===== config.mk =====
export PLATFORM = asap7
export DESIGN_NAME = alu_cmd_sequencer_flat
export DESIGN_NICKNAME = d
export VERILOG_FILES = /design/src/rtl/alu_cmd_sequencer_if.sv /design/src/rtl/alu_cmd_sequencer.sv /design/src/flat_wrapper.sv
export SDC_FILE = /design/constraint.sdc
export NUM_CORES = 1
export LEC_CHECK = 0
export ABC_AREA = 1
export BUFFER_PORTS_ARGS = -buffer_cell BUFx4_ASAP7_75t_R
export CELL_PAD_IN_SITES_DETAIL_PLACEMENT = 1
export CELL_PAD_IN_SITES_GLOBAL_PLACEMENT = 2
export CORE_MARGIN = 1
export CORE_UTILIZATION = 41
export CORNER = WC
export DETAILED_ROUTE_END_ITERATION = 8
export HOLD_SLACK_MARGIN = 10.0
export PLACE_DENSITY_LB_ADDON = 0.05
export SETUP_SLACK_MARGIN = 10.0
export SLEW_MARGIN = 0
export SYNTH_ARGS = -nofsm -noshare
export SYNTH_HDL_FRONTEND = slang
export SYNTH_SLANG_ARGS = --single-unit

===== constraint.sdc =====
# times in ps, capacitances in fF
create_clock -name clk -period 1070 [get_ports clk]
set_input_delay 267.5 -clock clk [delete_from_list [all_inputs] [get_ports clk]]
set_output_delay 267.5 -clock clk [all_outputs]
set_load 2 [all_outputs]

===== src/rtl/alu_cmd_sequencer_if.sv =====
// ============================================================================
// Module      : alu_cmd_sequencer_if
// Description : Request, ALU drive and response bundle for alu_cmd_sequencer.
// Revision    : 1.0 - initial release
// ============================================================================
`default_nettype none

interface alu_cmd_sequencer_if #(
    parameter int OP_W  = 8,
    parameter int CMD_W = 4,
    parameter int RES_W = 16,
    parameter int DEPTH = 4
);
    localparam int c_CNT_W = $clog2(DEPTH) + 1;

    logic               req_valid;
    logic               req_ready;
    logic [OP_W-1:0]    req_op1;
    logic [OP_W-1:0]    req_op2;
    logic [CMD_W-1:0]   req_cmd;
    logic [OP_W-1:0]    alu_operand_1;
    logic [OP_W-1:0]    alu_operand_2;
    logic [CMD_W-1:0]   alu_command;
    logic               alu_en;
    logic [RES_W-1:0]   alu_out;
    logic               rsp_valid;
    logic               rsp_ready;
    logic [RES_W-1:0]   rsp_data;
    logic [CMD_W-1:0]   rsp_cmd;
    logic               busy;
    logic [c_CNT_W-1:0] fifo_count;

    // Environment side: host, consumer and the ALU itself
    modport master (
        output req_valid, req_op1, req_op2, req_cmd, rsp_ready, alu_out,
        input  req_ready, alu_operand_1, alu_operand_2, alu_command, alu_en,
               rsp_valid, rsp_data, rsp_cmd, busy, fifo_count
    );

    modport slave (
        input  req_valid, req_op1, req_op2, req_cmd, rsp_ready, alu_out,
        output req_ready, alu_operand_1, alu_operand_2, alu_command, alu_en,
               rsp_valid, rsp_data, rsp_cmd, busy, fifo_count
    );
endinterface

`default_nettype wire


===== src/rtl/alu_cmd_sequencer.sv =====
// ============================================================================
// Module      : alu_cmd_sequencer
// Description : Drives a combinational ALU for SETTLE cycles per request and
//               queues captured results in a fall-through FIFO.
//               Optional macro ALU_SEQ_DONE_COUNT_EN adds a done_count output.
// Revision    : 1.0 - initial release
// ============================================================================
`default_nettype none

module alu_cmd_sequencer #(
    parameter int OP_W   = 8,
    parameter int CMD_W  = 4,
    parameter int RES_W  = 16,
    parameter int SETTLE = 2,
    parameter int DEPTH  = 4
) (
    input  wire logic              clk,
    input  wire logic              rst,
    alu_cmd_sequencer_if.slave     bus
`ifdef ALU_SEQ_DONE_COUNT_EN
    ,
    output logic [15:0]            done_count
`endif
);
    localparam int                 c_PTR_W     = $clog2(DEPTH);
    localparam int                 c_CNT_W     = c_PTR_W + 1;
    localparam logic [c_CNT_W-1:0] c_DEPTH_CNT = c_CNT_W'(DEPTH);
    localparam logic [3:0]         c_SETTLE_LD = 4'(SETTLE - 1);

    typedef enum logic [0:0] {
        ST_IDLE = 1'b0,
        ST_EXEC = 1'b1
    } state_t;

    state_t             r_state;
    state_t             w_state_nxt;
    logic [3:0]         r_settle;
    logic [OP_W-1:0]    r_op1;
    logic [OP_W-1:0]    r_op2;
    logic [CMD_W-1:0]   r_cmd;
    logic [RES_W-1:0]   r_mem_res [DEPTH];
    logic [CMD_W-1:0]   r_mem_cmd [DEPTH];
    logic [c_PTR_W-1:0] r_wr_ptr;
    logic [c_PTR_W-1:0] r_rd_ptr;
    logic [c_CNT_W-1:0] r_count;

    logic w_space;
    logic w_accept;
    logic w_push;
    logic w_pop;
    logic w_req_ready;
    logic w_busy;
    logic w_not_empty;

    assign w_space     = (r_count < c_DEPTH_CNT);
    assign w_not_empty = (r_count != '0);
    assign w_pop       = w_not_empty && bus.rsp_ready;

    always_ff @(posedge clk or posedge rst) begin
        if (rst) begin
            r_state <= ST_IDLE;
        end else begin
            r_state <= w_state_nxt;
        end
    end

    always_comb begin
        w_state_nxt = r_state;
        w_req_ready = 1'b0;
        w_busy      = 1'b0;
        w_accept    = 1'b0;
        w_push      = 1'b0;
        case (r_state)
            ST_IDLE: begin
                w_req_ready = w_space;
                w_accept    = bus.req_valid && w_space;
                if (w_accept) begin
                    w_state_nxt = ST_EXEC;
                end
            end
            ST_EXEC: begin
                w_busy = 1'b1;
                if (r_settle == 4'd0) begin
                    w_push      = 1'b1;
                    w_state_nxt = ST_IDLE;
                end
            end
            default: w_state_nxt = ST_IDLE;
        endcase
    end

    // Operand/command registers only change on acceptance, so they stay
    // stable through EXEC and hold their last value while idle.
    always_ff @(posedge clk or posedge rst) begin
        if (rst) begin
            r_op1    <= '0;
            r_op2    <= '0;
            r_cmd    <= '0;
            r_settle <= 4'd0;
        end else if (w_accept) begin
            r_op1    <= bus.req_op1;
            r_op2    <= bus.req_op2;
            r_cmd    <= bus.req_cmd;
            r_settle <= c_SETTLE_LD;
        end else if (w_busy && (r_settle != 4'd0)) begin
            r_settle <= r_settle - 4'd1;
        end
    end

    always_ff @(posedge clk) begin
        if (w_push) begin
            r_mem_res[r_wr_ptr] <= bus.alu_out;
            r_mem_cmd[r_wr_ptr] <= r_cmd;
        end
    end

    // Space is reserved at acceptance, so a push never finds the FIFO full.
    always_ff @(posedge clk or posedge rst) begin
        if (rst) begin
            r_wr_ptr <= '0;
            r_rd_ptr <= '0;
            r_count  <= '0;
        end else begin
            if (w_push) begin
                r_wr_ptr <= r_wr_ptr + 1'b1;
            end
            if (w_pop) begin
                r_rd_ptr <= r_rd_ptr + 1'b1;
            end
            case ({w_push, w_pop})
                2'b10:   r_count <= r_count + 1'b1;
                2'b01:   r_count <= r_count - 1'b1;
                default: r_count <= r_count;
            endcase
        end
    end

`ifdef ALU_SEQ_DONE_COUNT_EN
    logic [15:0] r_done_count;

    always_ff @(posedge clk or posedge rst) begin
        if (rst) begin
            r_done_count <= 16'd0;
        end else if (w_push) begin
            r_done_count <= r_done_count + 16'd1;
        end
    end

    assign done_count = r_done_count;
`endif

    assign bus.req_ready     = w_req_ready;
    assign bus.busy          = w_busy;
    assign bus.alu_en        = w_busy;
    assign bus.alu_operand_1 = r_op1;
    assign bus.alu_operand_2 = r_op2;
    assign bus.alu_command   = r_cmd;
    assign bus.rsp_valid     = w_not_empty;
    assign bus.rsp_data      = w_not_empty ? r_mem_res[r_rd_ptr] : '0;
    assign bus.rsp_cmd       = w_not_empty ? r_mem_cmd[r_rd_ptr] : '0;
    assign bus.fifo_count    = r_count;

endmodule

`default_nettype wire


===== src/flat_wrapper.sv =====
// flat-port wrapper written by rule: the top's interface ports become plain ports
module alu_cmd_sequencer_flat 
#(
    parameter int OP_W   = 8,
    parameter int CMD_W  = 4,
    parameter int RES_W  = 16,
    parameter int SETTLE = 2,
    parameter int DEPTH  = 4
)
  (clk, rst, bus_req_valid, bus_req_op1, bus_req_op2, bus_req_cmd, bus_rsp_ready, bus_alu_out, bus_req_ready, bus_alu_operand_1, bus_alu_operand_2, bus_alu_command, bus_alu_en, bus_rsp_valid, bus_rsp_data, bus_rsp_cmd, bus_busy, bus_fifo_count);
  alu_cmd_sequencer_if #(.OP_W(OP_W), .CMD_W(CMD_W), .RES_W(RES_W), .DEPTH(DEPTH)) bus_i ();
  input  wire logic clk;
  input  wire logic rst;
  input wire logic [$bits(bus_i.req_valid)-1:0] bus_req_valid;
  input wire logic [$bits(bus_i.req_op1)-1:0] bus_req_op1;
  input wire logic [$bits(bus_i.req_op2)-1:0] bus_req_op2;
  input wire logic [$bits(bus_i.req_cmd)-1:0] bus_req_cmd;
  input wire logic [$bits(bus_i.rsp_ready)-1:0] bus_rsp_ready;
  input wire logic [$bits(bus_i.alu_out)-1:0] bus_alu_out;
  output wire logic [$bits(bus_i.req_ready)-1:0] bus_req_ready;
  output wire logic [$bits(bus_i.alu_operand_1)-1:0] bus_alu_operand_1;
  output wire logic [$bits(bus_i.alu_operand_2)-1:0] bus_alu_operand_2;
  output wire logic [$bits(bus_i.alu_command)-1:0] bus_alu_command;
  output wire logic [$bits(bus_i.alu_en)-1:0] bus_alu_en;
  output wire logic [$bits(bus_i.rsp_valid)-1:0] bus_rsp_valid;
  output wire logic [$bits(bus_i.rsp_data)-1:0] bus_rsp_data;
  output wire logic [$bits(bus_i.rsp_cmd)-1:0] bus_rsp_cmd;
  output wire logic [$bits(bus_i.busy)-1:0] bus_busy;
  output wire logic [$bits(bus_i.fifo_count)-1:0] bus_fifo_count;
  assign bus_i.req_valid = bus_req_valid;
  assign bus_i.req_op1 = bus_req_op1;
  assign bus_i.req_op2 = bus_req_op2;
  assign bus_i.req_cmd = bus_req_cmd;
  assign bus_i.rsp_ready = bus_rsp_ready;
  assign bus_i.alu_out = bus_alu_out;
  assign bus_req_ready = bus_i.req_ready;
  assign bus_alu_operand_1 = bus_i.alu_operand_1;
  assign bus_alu_operand_2 = bus_i.alu_operand_2;
  assign bus_alu_command = bus_i.alu_command;
  assign bus_alu_en = bus_i.alu_en;
  assign bus_rsp_valid = bus_i.rsp_valid;
  assign bus_rsp_data = bus_i.rsp_data;
  assign bus_rsp_cmd = bus_i.rsp_cmd;
  assign bus_busy = bus_i.busy;
  assign bus_fifo_count = bus_i.fifo_count;
  alu_cmd_sequencer #(.OP_W(OP_W), .CMD_W(CMD_W), .RES_W(RES_W), .SETTLE(SETTLE), .DEPTH(DEPTH)) u_core (.clk(clk), .rst(rst), .bus(bus_i));
endmodule

Word level (Yosys, flattened, before mapping)

Memories as Yosys holds them, arrays and structs flattened.
Index checks and enable logic that the tools add are counted.

Register bits: 32
Bits in latches: 0
Memory bits (writable): 80
Bits in read-only memories: 0
Input bits: 40
Output and inout bits: 47
Word-level logic and storage cells: 42
Memories: 2

Memories:

| name             | depth | bits a word | read ports | clocked after Yosys merged registers in | wr ports | RTL line                | RTL |
|---|---|---|---|---|---|---|---|
| u_core.r_mem_res | 4     | 16          | 1          | 0                                       | 1        | alu_cmd_sequencer.sv:41 | `logic [RES_W-1:0] r_mem_res [DEPTH];` |
| u_core.r_mem_cmd | 4     | 4           | 1          | 0                                       | 1        | alu_cmd_sequencer.sv:42 | `logic [CMD_W-1:0] r_mem_cmd [DEPTH];` |

$add $sub $neg: 5
$mul: 0
Divide/modulo/power cells: 0
$lt $le $gt $ge: 1
Eq/ne operators: 2
Shift operators: 0
Multiplexer cells: 15
Bitwise operators: 1
Reduce and logical (&&, ||, !) cells: 8

Operators by type and width:

| kind                  | number |
|---|---|
| $mux W16              | 1 |
| $mux W4               | 3 |
| $mux W1               | 9 |
| $pmux W3 S2           | 1 |
| $add A2 B1 Y2 const B | 2 |
| $logic_not A4 Y1      | 1 |
| $reduce_bool A2 Y1    | 2 |
| $reduce_bool A4 Y1    | 1 |
| $sub A4 B1 Y4 const B | 1 |
| $add A3 B1 Y3 const B | 1 |
| $logic_and A1 B1 Y1   | 3 |
| $lt A3 B3 Y1 const B  | 1 |
| $reduce_bool A3 Y1    | 1 |
| $sub A3 B1 Y3 const B | 1 |
| $eq A2 B1 Y1 const B  | 1 |
| $eq A2 B2 Y1 const B  | 1 |
| $pmux W1 S2           | 1 |
| $not A1 Y1            | 1 |

Logic depth before layout (Yosys ltp)

Gate-level depths: netlist (run 1).

Word-level depth: 5
Mapped depth: 7

Worst setup path after synthesis (run 1)

OpenSTA, ideal clock, no wires.

Path kind: flip-flop to output port
Start: register u_core.r_count[0], in the netlist u_core.bus.fifo_count[0]
End: output bus_rsp_cmd[0]
Data arrival time: 315.9 ps
Path slack: 486.6 ps
Stages on the path, launching flop included: 7
Buffers on the path: 1
Path through: DFFASRHQNx1 > NAND2x2 > INVx1 > NAND2x1 > INVx1 > BUFx3 > AOI21x1

Word-level cells in the longest chain between the ends: 2

RTL lines:

| what                   | RTL line                 | RTL |
|---|---|---|
| start, declared        | alu_cmd_sequencer.sv:45  | `logic [c_CNT_W-1:0] r_count;` |
| start signal, assigned | alu_cmd_sequencer.sv:131 | `2'b10: r_count <= r_count + 1'b1;` |
| start signal, assigned | alu_cmd_sequencer.sv:132 | `2'b01: r_count <= r_count - 1'b1;` |
| start signal, assigned | alu_cmd_sequencer.sv:133 | `default: r_count <= r_count;` |
| $reduce_bool A3 Y1     | alu_cmd_sequencer.sv:56  | `assign w_not_empty = (r_count != '0);` |
| via bus_rsp_valid      | flat_wrapper.sv:25       | `output wire logic [$bits(bus_i.rsp_valid)-1:0] bus_rsp_valid;` |
| $mux W4                | alu_cmd_sequencer.sv:160 | `assign bus.rsp_cmd = w_not_empty ? r_mem_cmd[r_rd_ptr] : '0;` |
| end, declared          | flat_wrapper.sv:27       | `output wire logic [$bits(bus_i.rsp_cmd)-1:0] bus_rsp_cmd;` |

The timed path passes the listed nets, and every way through them passes these cells.

Worst setup path in the final report (run 1)

Start: register u_core.r_count[1], in the netlist u_core.bus.fifo_count[1]
End: output bus_rsp_data[15]

Word-level cells in the longest chain between the ends: 2

RTL lines:

| what               | RTL line                 | RTL |
|---|---|---|
| $reduce_bool A3 Y1 | alu_cmd_sequencer.sv:56  |  |
| $mux W16           | alu_cmd_sequencer.sv:159 | `assign bus.rsp_data = w_not_empty ? r_mem_res[r_rd_ptr] : '0;` |
| end, declared      | flat_wrapper.sv:26       | `output wire logic [$bits(bus_i.rsp_data)-1:0] bus_rsp_data;` |

Every way passes these cells.

==> flow_summary.yaml, run 1 <==
setup_path:
  endpoint_kind: "primary output"
  crit_type: "reg2out"
  cp.required_ps: 803
  worstPathCellList: "NAND2x2, INVx1, NAND2x1, INVx2, AOI21x1, BUFx4"
  start_kind: "register"
  crit_arrival_ps: 512
  critical_path.max_fanout: 20
  cp_slowest_cell: "DFFASRHQNx1"
  slowest_delay_ps: 119
  path_buf_inv: 3
  r2r_slack_ps: 445
  crit_family: "buffers and inverters"
clock_network:
  hold_buffers: 0
  cts_tree: "built"
  cts_max_level: 3
  clock_latency_ps: 100
  max-clock-path-buffers: 2
  post-cts-setup-buffers: 0
  cts.reportedPaths.clkPinSlew_ps: 50
  cts-resized-gates: 0
  cts_root_buf: "BUFx4"
  cts_buffers: 9
  clock-sinks: 112
drt:
  postRouteAntennaNets: 0
  viasPerCell: 6.54
  drtIter0Drc: 121
  post_drt_wl_per_cell_um: 1.96
  drt_pass1_iterations: 4
  wl_mm: 1.47
  drc: 0
  dr_total_vias: 4909
synth:
  syn_area_sq_um: 76.6
  yosysWarnings: 1
  synth_seq_cells: 112
  synth_xor_area_frac: 0.0126
  synth_fa_ha_area_frac: 0
  synth-seq-area-share: 0.463
  synth.avg_cell_area_sq_um: 0.139
  synth_comb_area_leader: "compound AO/OA/AOI/OAI gates"
  synth_simple_gate_area_share: 0.139
  synth_compound_area_frac: 0.305
  synthCells: 551
  synth_cell_types: 29
sta:
  finalCritPeriodShare: 0.729
  clock_skew_ps: 9.14
  rsz0062_at_grt: "false"
  hold_viol_final: 0
  holdWs_ps: 74.2
  fin_crit_ps: 780
  max_freq_mhz: 1280
  maxSlewHeadroom: 0.191
  fin_tns_setup_ps: 0
  worst_pin_slew_ps: 259
  setup_viol: 0
  report.final.slew_viol_count: 0
grt:
  grt_max_degree: 42
  grt_pass1_vias: 5026
  grt_pass1_wl_mm: 2.40
  grt_use_total: 0.0762
  overflow: 0
floorplanning:
  rows: 50
  die_h_um: 15.7
  die_w_um: 15.7
  floorplan.initialDensity: 0.417
  dieArea_sq_um: 245
  core_sq_um: 184
  io_pins: 87
pwr:
  ir_drop_uv: 1330
  sw_frac_of_total: 0.387
  clkPwrFrac: 0.087
  internal-power_mw: 0.346
  p_leak_nw: 898
  finalPower_mw: 0.566
  p_sw_mw: 0.219
  p_seq_frac: 0.395
  powerDensity_nw_per_um2: 6430
  power_frac_comb: 0.518
layout:
  syn2layout_area_growth_pct: 14.9
  instances_no_fill: 751
  layout_commonest_cell: "AO21x1"
  fin_util: 0.479
  fillers: 1213
  nets: 686
  most-common-layout-cells: "AO21x1 (126), BUFx4 (95), OAI21x1 (82), DFFHQNx1 (80), NAND2x1 (64)"
  multi_input_area_sq_um: 34.9
  register_area_sq_um: 35.5
  drive_gt1_frac: 0.207
  diodes: 0
outcome:
  outcome: "complete, no violations"
place:
  dp.cells: 735
  dp_hpwl_mm: 1.02
  io_buffer_count: 86
  place_congestion: 0.529
flow_run:
  cap_violations: 0
worst_hold_path:
  min-delay-path-class: "reg2reg"
[worst reg2reg max path, stage by stage (launching register included)]
cell and delay, ps:
DFFASRHQNx1 121, NAND2x2 33, NOR3x2 98, AND3x1 170, BUFx3 124, NAND2x1 40, OAI21x1 17
[area by class of cell]
class | instances | area share
Tap cell | 100 | 0.0331
Multi-Input combinational cell | 348 | 0.397
Clock inverter | 7 | 0.00762
Clock buffer | 9 | 0.0104
Sequential cell | 112 | 0.403
Inverter | 50 | 0.0270
Tie cell | 32 | 0.0159
Timing Repair Buffer | 93 | 0.106
[cell usage after synthesis, drive strengths merged]
library cell | n | area, sq um
OR2 | 1 | 0.0875
AND3 | 3 | 0.262
NOR3 | 2 | 0.452
INV | 50 | 2.33
NAND2 | 70 | 6.47
TIEHI | 1 | 0.0437
AOI211 | 1 | 0.175
OAI21 | 82 | 9.56
NOR2 | 29 | 2.60
AO21 | 126 | 11.0
BUF | 40 | 3.81
AOI21 | 22 | 2.57
NAND3 | 3 | 0.481
DFFHQN | 80 | 23.3
XOR2 | 6 | 0.962
DFFASRHQN | 32 | 12.1
AND2 | 1 | 0.0875
AND4 | 1 | 0.102
OR3 | 1 | 0.0875
[worst paths after layout]
| kind | start | endpoint | cells past startpoint |
|---|---|---|---|
| max | u_core.bus.fifo_count[1] | bus_rsp_data[15] | 6 |
| min reg2reg | u_core.r_mem_res[2][15] | u_core.r_mem_res[2][15] | 1 |
| max reg2reg | u_core.r_settle[2] | u_core.r_mem_res[0][7] | 6 |
| min in group asynchronous | rst | u_core.bus.alu_operand_2[3] | 2 |
| min | u_core.r_mem_res[2][15] | u_core.r_mem_res[2][15] | 1 |
| max in group asynchronous | rst | u_core.bus.alu_operand_1[0] | 2 |
[cells by family (layout without fill, tap and decap cells)]
kind of cell    Yosys count  after routing
flops                   112            112
compound gates          231            231
xor+xnor                  6              6
simple gates            111            111
buf+inv                  90            159
other cells               1             32
[power by group through the flow]
stage | Combinational, mW | Sequential, mW | Clock, mW
after global placement | 0.294 | 0.227 | 0
after floorplan | 0.228 | 0.224 | 0
after CTS | 0.298 | 0.224 | 0.0507
after detailed placement | 0.297 | 0.229 | 0
after global routing | 0.311 | 0.228 | 0.0533
final | 0.293 | 0.223 | 0.0493
[per-layer routing]
layer  wire, um  vias up  GRT usage
M4           96       52     0.0317
M1            -     1965          -
M5           50        0     0.0206
M6            0        0          0
M2          574     2717      0.157
M7            0        -          0
M3          748      175      0.161
[registers in the layout (all words and copies together) (netlist names)]
name                      flops
u_core.bus.alu_operand_1      8
u_core.bus.fifo_count         3
u_core.bus.alu_command        4
u_core.r_wr_ptr               2
u_core.r_settle               4
u_core.r_rd_ptr               2
u_core.bus.alu_operand_2      8
u_core.r_mem_res             64
u_core.r_mem_cmd             16
u_core.r_state                1
[metrics by stage]
step / instance area (sq um) / worst slack, ps
after detailed placement: 86.4 / 409
after floorplan: 77.9 / 487
final: 88.0 / 290
after global placement: 86.4 / 418
after global routing: 88.0 / 258
after CTS: 88.0 / 287
No activity file was read; power rests on OpenSTA's default activity.
==> run 2, diff against run 1 <==
Settings changed: CORE_UTILIZATION 41 to 38.
Clock period 1070 ps to 800 ps, I/O delays scaled along.
==> flow_summary.yaml, run 2 (same netlist as run 1, synthesis figures left out) <==
setup_path:
  start_kind: "register"
  crit_end: "bus_rsp_cmd[0]"
  slowest_delay_ps: 118
  critical_path.max_fanout: 20
  r2r_slack_ps: 216
  path_buf_inv: 3
  crit_arrival_ps: 512
  r2r-end: "u_core.r_mem_res[3][5]"
  r2r_start: "u_core.r_settle[2]"
  worstPathCellList: "NAND2x2, INVx1, NAND2x1, INVx2, AOI21x1, BUFx4"
  crit_start: "u_core.bus.fifo_count[1]"
  rr_worst_depth: 7
  cp_slowest_cell: "DFFASRHQNx1"
  endpoint_kind: "primary output"
  crit_type: "reg2out"
  path_depth: 6
  cp.required_ps: 600
  crit_family: "buffers and inverters"
pwr:
  p_sw_mw: 0.292
  power_frac_comb: 0.517
  powerDensity_nw_per_um2: 8620
  p_seq_frac: 0.394
  internal-power_mw: 0.466
  p_leak_nw: 901
  clkPwrFrac: 0.089
  ir_drop_uv: 1950
  finalPower_mw: 0.760
  sw_frac_of_total: 0.385
sta:
  finalCritPeriodShare: 0.890
  report.final.slew_viol_count: 0
  maxSlewHeadroom: 0.213
  fin_crit_ps: 712
  max_freq_mhz: 1400
  rsz0062_at_grt: "false"
  hold_viol_final: 0
  worst_pin_slew_ps: 252
  clock_skew_ps: 7.88
  fin_tns_setup_ps: 0
  setup_viol: 0
outcome:
  outcome: "complete, no violations"
floorplanning:
  floorplan.initialDensity: 0.385
  dieArea_sq_um: 262
  rows: 52
  io_pins: 87
  die_w_um: 16.2
  core_sq_um: 199
  die_h_um: 16.2
layout:
  syn2layout_area_growth_pct: 15.2
  fillers: 1250
  most-common-layout-cells: "AO21x1 (126), BUFx4 (95), OAI21x1 (82), DFFHQNx1 (80), NAND2x1 (64)"
  fin_util: 0.444
  post-route-cell-area_sq_um: 88.2
  reg.largest.list: "u_core.r_mem_res x64, u_core.r_mem_cmd x16"
  layout_commonest_cell: "AO21x1"
  regMostFlops: "u_core.r_mem_res"
  drive_gt1_frac: 0.207
  nets: 686
  largest_reg_flops: 64
  diodes: 0
place:
  dpl_cell_area_sq_um: 86.5
  place_congestion: 0.528
  io_buffer_count: 86
  dp_hpwl_mm: 1.04
clock_network:
  clock_latency_ps: 101
  cts_max_level: 3
  cts_tree: "built"
  cts-resized-gates: 0
  cts.reportedPaths.clkPinSlew_ps: 48
  post-cts-setup-buffers: 0
  hold_buffers: 0
  cts_root_buf: "BUFx4"
  cts_buffers: 9
  clock-sinks: 112
  max-clock-path-buffers: 2
drt:
  wl_mm: 1.52
  viasPerCell: 6.43
  drc: 0
  dr_total_vias: 4852
  drt_pass1_iterations: 3
  postRouteAntennaNets: 0
  post_drt_wl_per_cell_um: 2.02
  drtIter0Drc: 96
worst_hold_path:
  min-delay-path-class: "reg2reg"
grt:
  overflow: 0
  grt_pass1_wl_mm: 2.47
  grt_max_degree: 43
  grt_use_total: 0.0735
  grt_pass1_vias: 5029
flow_run:
  cap_violations: 0
## run 2: worst reg2reg max path, delay by kind of cell, from the launching register on
family / cells / stage delay [ps]
flip-flops: 1 / 120
buffers and inverters: 1 / 104
AO/OA/AOI/OAI: 1 / 16
AND/OR/NAND/NOR: 5 / 322
## run 2: layout make-up
cell class	count	area (sq um)	area share
clock buffers	10	1.12	0.0127
repair buffers	93	9.35	0.106
well taps	104	3.03	0.0344
flip-flops and latches	112	35.5	0.402
clock inverters	6	0.510	0.00579
tie cells	32	1.40	0.0159
inverters	50	2.38	0.0270
multi-input cells	348	34.9	0.396
## run 2: worst min-delay path by stage
stage                             from                 endpoint  depth (start not counted)
2_1_floorplan  u_core.r_mem_res[3][11]  u_core.r_mem_res[3][11]                          1
5_1_grt         u_core.r_mem_res[3][6]   u_core.r_mem_res[3][6]                          1
3_5_place_dp    u_core.r_mem_res[0][2]   u_core.r_mem_res[0][2]                          1
3_3_place_gp   u_core.r_mem_res[3][15]  u_core.r_mem_res[3][15]                          1
6_report        u_core.r_mem_res[0][2]   u_core.r_mem_res[0][2]                          1
4_1_cts         u_core.r_mem_res[0][2]   u_core.r_mem_res[0][2]                          1
## run 2: metal layers
metal	track usage	up-vias	wire [um]
M3	0.154	165	773
M5	0.0234	0	57
M4	0.0282	59	92
M6	0	0	0
M2	0.152	2663	601
M7	0	-	0
M1	-	1965	-
## run 2: power groups by stage
stage / Combinational (mW) / Clock (mW) / Sequential, mW
floorplan: 0.305 / 0 / 0.299
finish: 0.392 / 0.0678 / 0.299
detailed placement: 0.399 / 0 / 0.306
global placement: 0.395 / 0 / 0.304
CTS: 0.400 / 0.0698 / 0.300
global route: 0.417 / 0.0730 / 0.305
## run 2: metrics by stage
stage	cells	worst slack (ps)	hold WS (ps)
after floorplan	582	284	72.5
after global placement	739	213	74.4
after detailed placement	739	205	75.5
after CTS	755	82.5	75.4
after global routing	755	54.1	77.3
final	755	88.1	74.2
==> run 3, diff against run 2 <==
Settings changed: ABC_AREA 1 to default.
==> flow_summary.yaml, run 3 <==
drt:
  drc: 0
  drt_pass1_iterations: 2
  post_drt_wl_per_cell_um: 2.00
  viasPerCell: 6.48
  dr_total_vias: 5032
  wl_mm: 1.55
  drtIter0Drc: 100
  postRouteAntennaNets: 0
layout:
  fin_util: 0.452
  largest_reg_flops: 64
  regMostFlops: "u_core.r_mem_res"
  syn2layout_area_growth_pct: 16.2
  layout_commonest_cell: "BUFx4"
  reg.largest.list: "u_core.r_mem_res x64, u_core.r_mem_cmd x16"
  multi_input_area_sq_um: 33.0
  nets: 710
  fillers: 1271
  register_area_sq_um: 35.5
  instances_no_fill: 777
  most-common-layout-cells: "BUFx4 (95), DFFHQNx1 (80), INVx1 (73), AO21x1 (70), NAND2x1 (60)"
  diodes: 0
  drive_gt1_frac: 0.384
synth:
  yosys.area.top_type: "DFFHQNx1"
  synth_cell_types: 29
  async_flop_share: 0.286
  synth_flop_cell: "DFFHQNx1"
  synth.avg_cell_area_sq_um: 0.131
  yosysMostFrequentCell: "DFFHQNx1"
  synth-seq-area-share: 0.472
  synthCells: 573
  syn_area_sq_um: 75.2
  synth_seq_cells: 112
  yosysWarnings: 1
  synth_top_area_frac: 0.310
  ys_top_cells_by_count: "DFFHQNx1 (80), INVx1 (75), AO21x1 (70)"
  synthTopCellsByArea: "DFFHQNx1 (31%), DFFASRHQNx1 (16%), AO21x1 (8.1%)"
sta:
  clock_skew_ps: 8.83
  maxSlewHeadroom: 0.186
  setup_viol: 0
  max_freq_mhz: 1410
  hold_viol_final: 0
  report.final.slew_viol_count: 0
  fin_tns_setup_ps: 0
  rsz0062_at_grt: "false"
  worst_pin_slew_ps: 260
  fin_crit_ps: 709
  worst_slack_ps: 90.7
  finalCritPeriodShare: 0.887
clock_network:
  hold_buffers: 0
  clock_latency_ps: 100
  clock-sinks: 112
  cts_buffers: 9
  cts_max_level: 3
  cts_tree: "built"
  post-cts-setup-buffers: 0
  cts_root_buf: "BUFx4"
  cts.reportedPaths.clkPinSlew_ps: 47
  max-clock-path-buffers: 2
place:
  dp.cells: 761
  io_buffer_count: 86
  dp_hpwl_mm: 1.05
  place_congestion: 0.545
  post-place-ws_ps: 142
setup_path:
  worstPathCellList: "INVx2, OA211x2, OA21x2, BUFx4"
  start_kind: "register"
  crit_type: "reg2out"
  cp_slowest_cell: "DFFASRHQNx1"
  crit_arrival_ps: 509
  endpoint_kind: "primary output"
  cp.required_ps: 600
  slowest_delay_ps: 148
  critical_path.max_fanout: 22
flow_run:
  cap_violations: 0
floorplanning:
  floorplan.initialDensity: 0.389
  die_h_um: 16.1
  die_w_um: 16.1
  io_pins: 87
  dieArea_sq_um: 258
  core_sq_um: 193
  rows: 51
pwr:
  finalPower_mw: 0.720
  powerDensity_nw_per_um2: 8250
  p_leak_nw: 949
  ir_drop_uv: 1910
worst_hold_path:
  min-delay-path-class: "reg2reg"
grt:
  grt_pass1_vias: 5051
  grt_use_total: 0.0750
  overflow: 0
  grt_pass1_wl_mm: 2.50
  grt_max_degree: 46
outcome:
  outcome: "complete, no violations"
-- run 3: cell count changes in the layout (fill, tap and decap cells not counted), sizes merged, moves of 3 or more --
cell   change
INV       +25
OAI21     -81
AOI21     -20
NAND2     -10
OR2       +19
NOR2      +23
OA211     +41
AO21      -56
AND2      +19
AND4       +5
XOR2       -6
OA21      +58
XNOR2      +3
-- run 3: final timing paths --
kind                       cells after the start                           to              startpoint  slack, ps
setup / recovery                               4              bus_rsp_data[8]      u_core.r_rd_ptr[0]         91
hold / removal                                 2       u_core.r_mem_cmd[3][2]  u_core.r_mem_cmd[3][2]         98
setup reg to reg                               5      u_core.r_mem_res[1][11]      u_core.r_settle[1]        251
hold reg to reg                                2       u_core.r_mem_cmd[3][2]  u_core.r_mem_cmd[3][2]         98
max in group asynchronous                      2           u_core.r_settle[0]                     rst        586
min in group asynchronous                      2  u_core.bus.alu_operand_1[1]                     rst        157
-- run 3: cell type report --
type                            instances  area share
Timing Repair Buffer                   93       0.107
Clock buffer                           12      0.0160
Tap cell                              102      0.0340
Clock inverter                          4     0.00384
Inverter                               77      0.0394
Multi-Input combinational cell        345       0.378
Sequential cell                       112       0.406
Tie cell                               32      0.0160
-- run 3: kinds of logic after synthesis --
group / share of synthesized area
other cells: 0.000582
simple gates: 0.197
compound gates: 0.236
xor+xnor: 0.00640
buf+inv: 0.0884
flops: 0.472
-- run 3: critical path, delay by kind of cell, from the launching register on --
family,cells,cell delay [ps]
AOI/OAI and AO/OA,2,129
DFF,1,148
buffers and inverters,2,130
-- run 3: where the power goes --
part	switching (mW)	internal, mW
sequential	0.0407	0.238
clock	0.0426	0.0272
combinational	0.161	0.210
total	0.245	0.475
-- run 3: metal layers --
| metal | vias to the layer above | routed length [um] | global-route usage |
|---|---|---|---|
| M3 | 165 | 735 | 0.148 |
| M6 | 0 | 0 | 0 |
| M2 | 2786 | 660 | 0.170 |
| M4 | 66 | 98 | 0.0271 |
| M5 | 0 | 59 | 0.0219 |
| M7 | - | 0 | 0 |
| M1 | 2015 | - | - |
-- run 3: repair_timing --
item                       in CTS  in global routing
resized for setup               0                  1
hold endpoints to repair        0                  0
setup endpoints to repair       0                 20
-- run 3: stage by stage --
step	hold WS [ps]	instance area [sq um]
detailed placement	98.0	85.6
CTS	98.3	87.3
finish	97.8	87.4
global placement	97.5	85.6
global route	102	87.4
floorplan	95.1	76.5
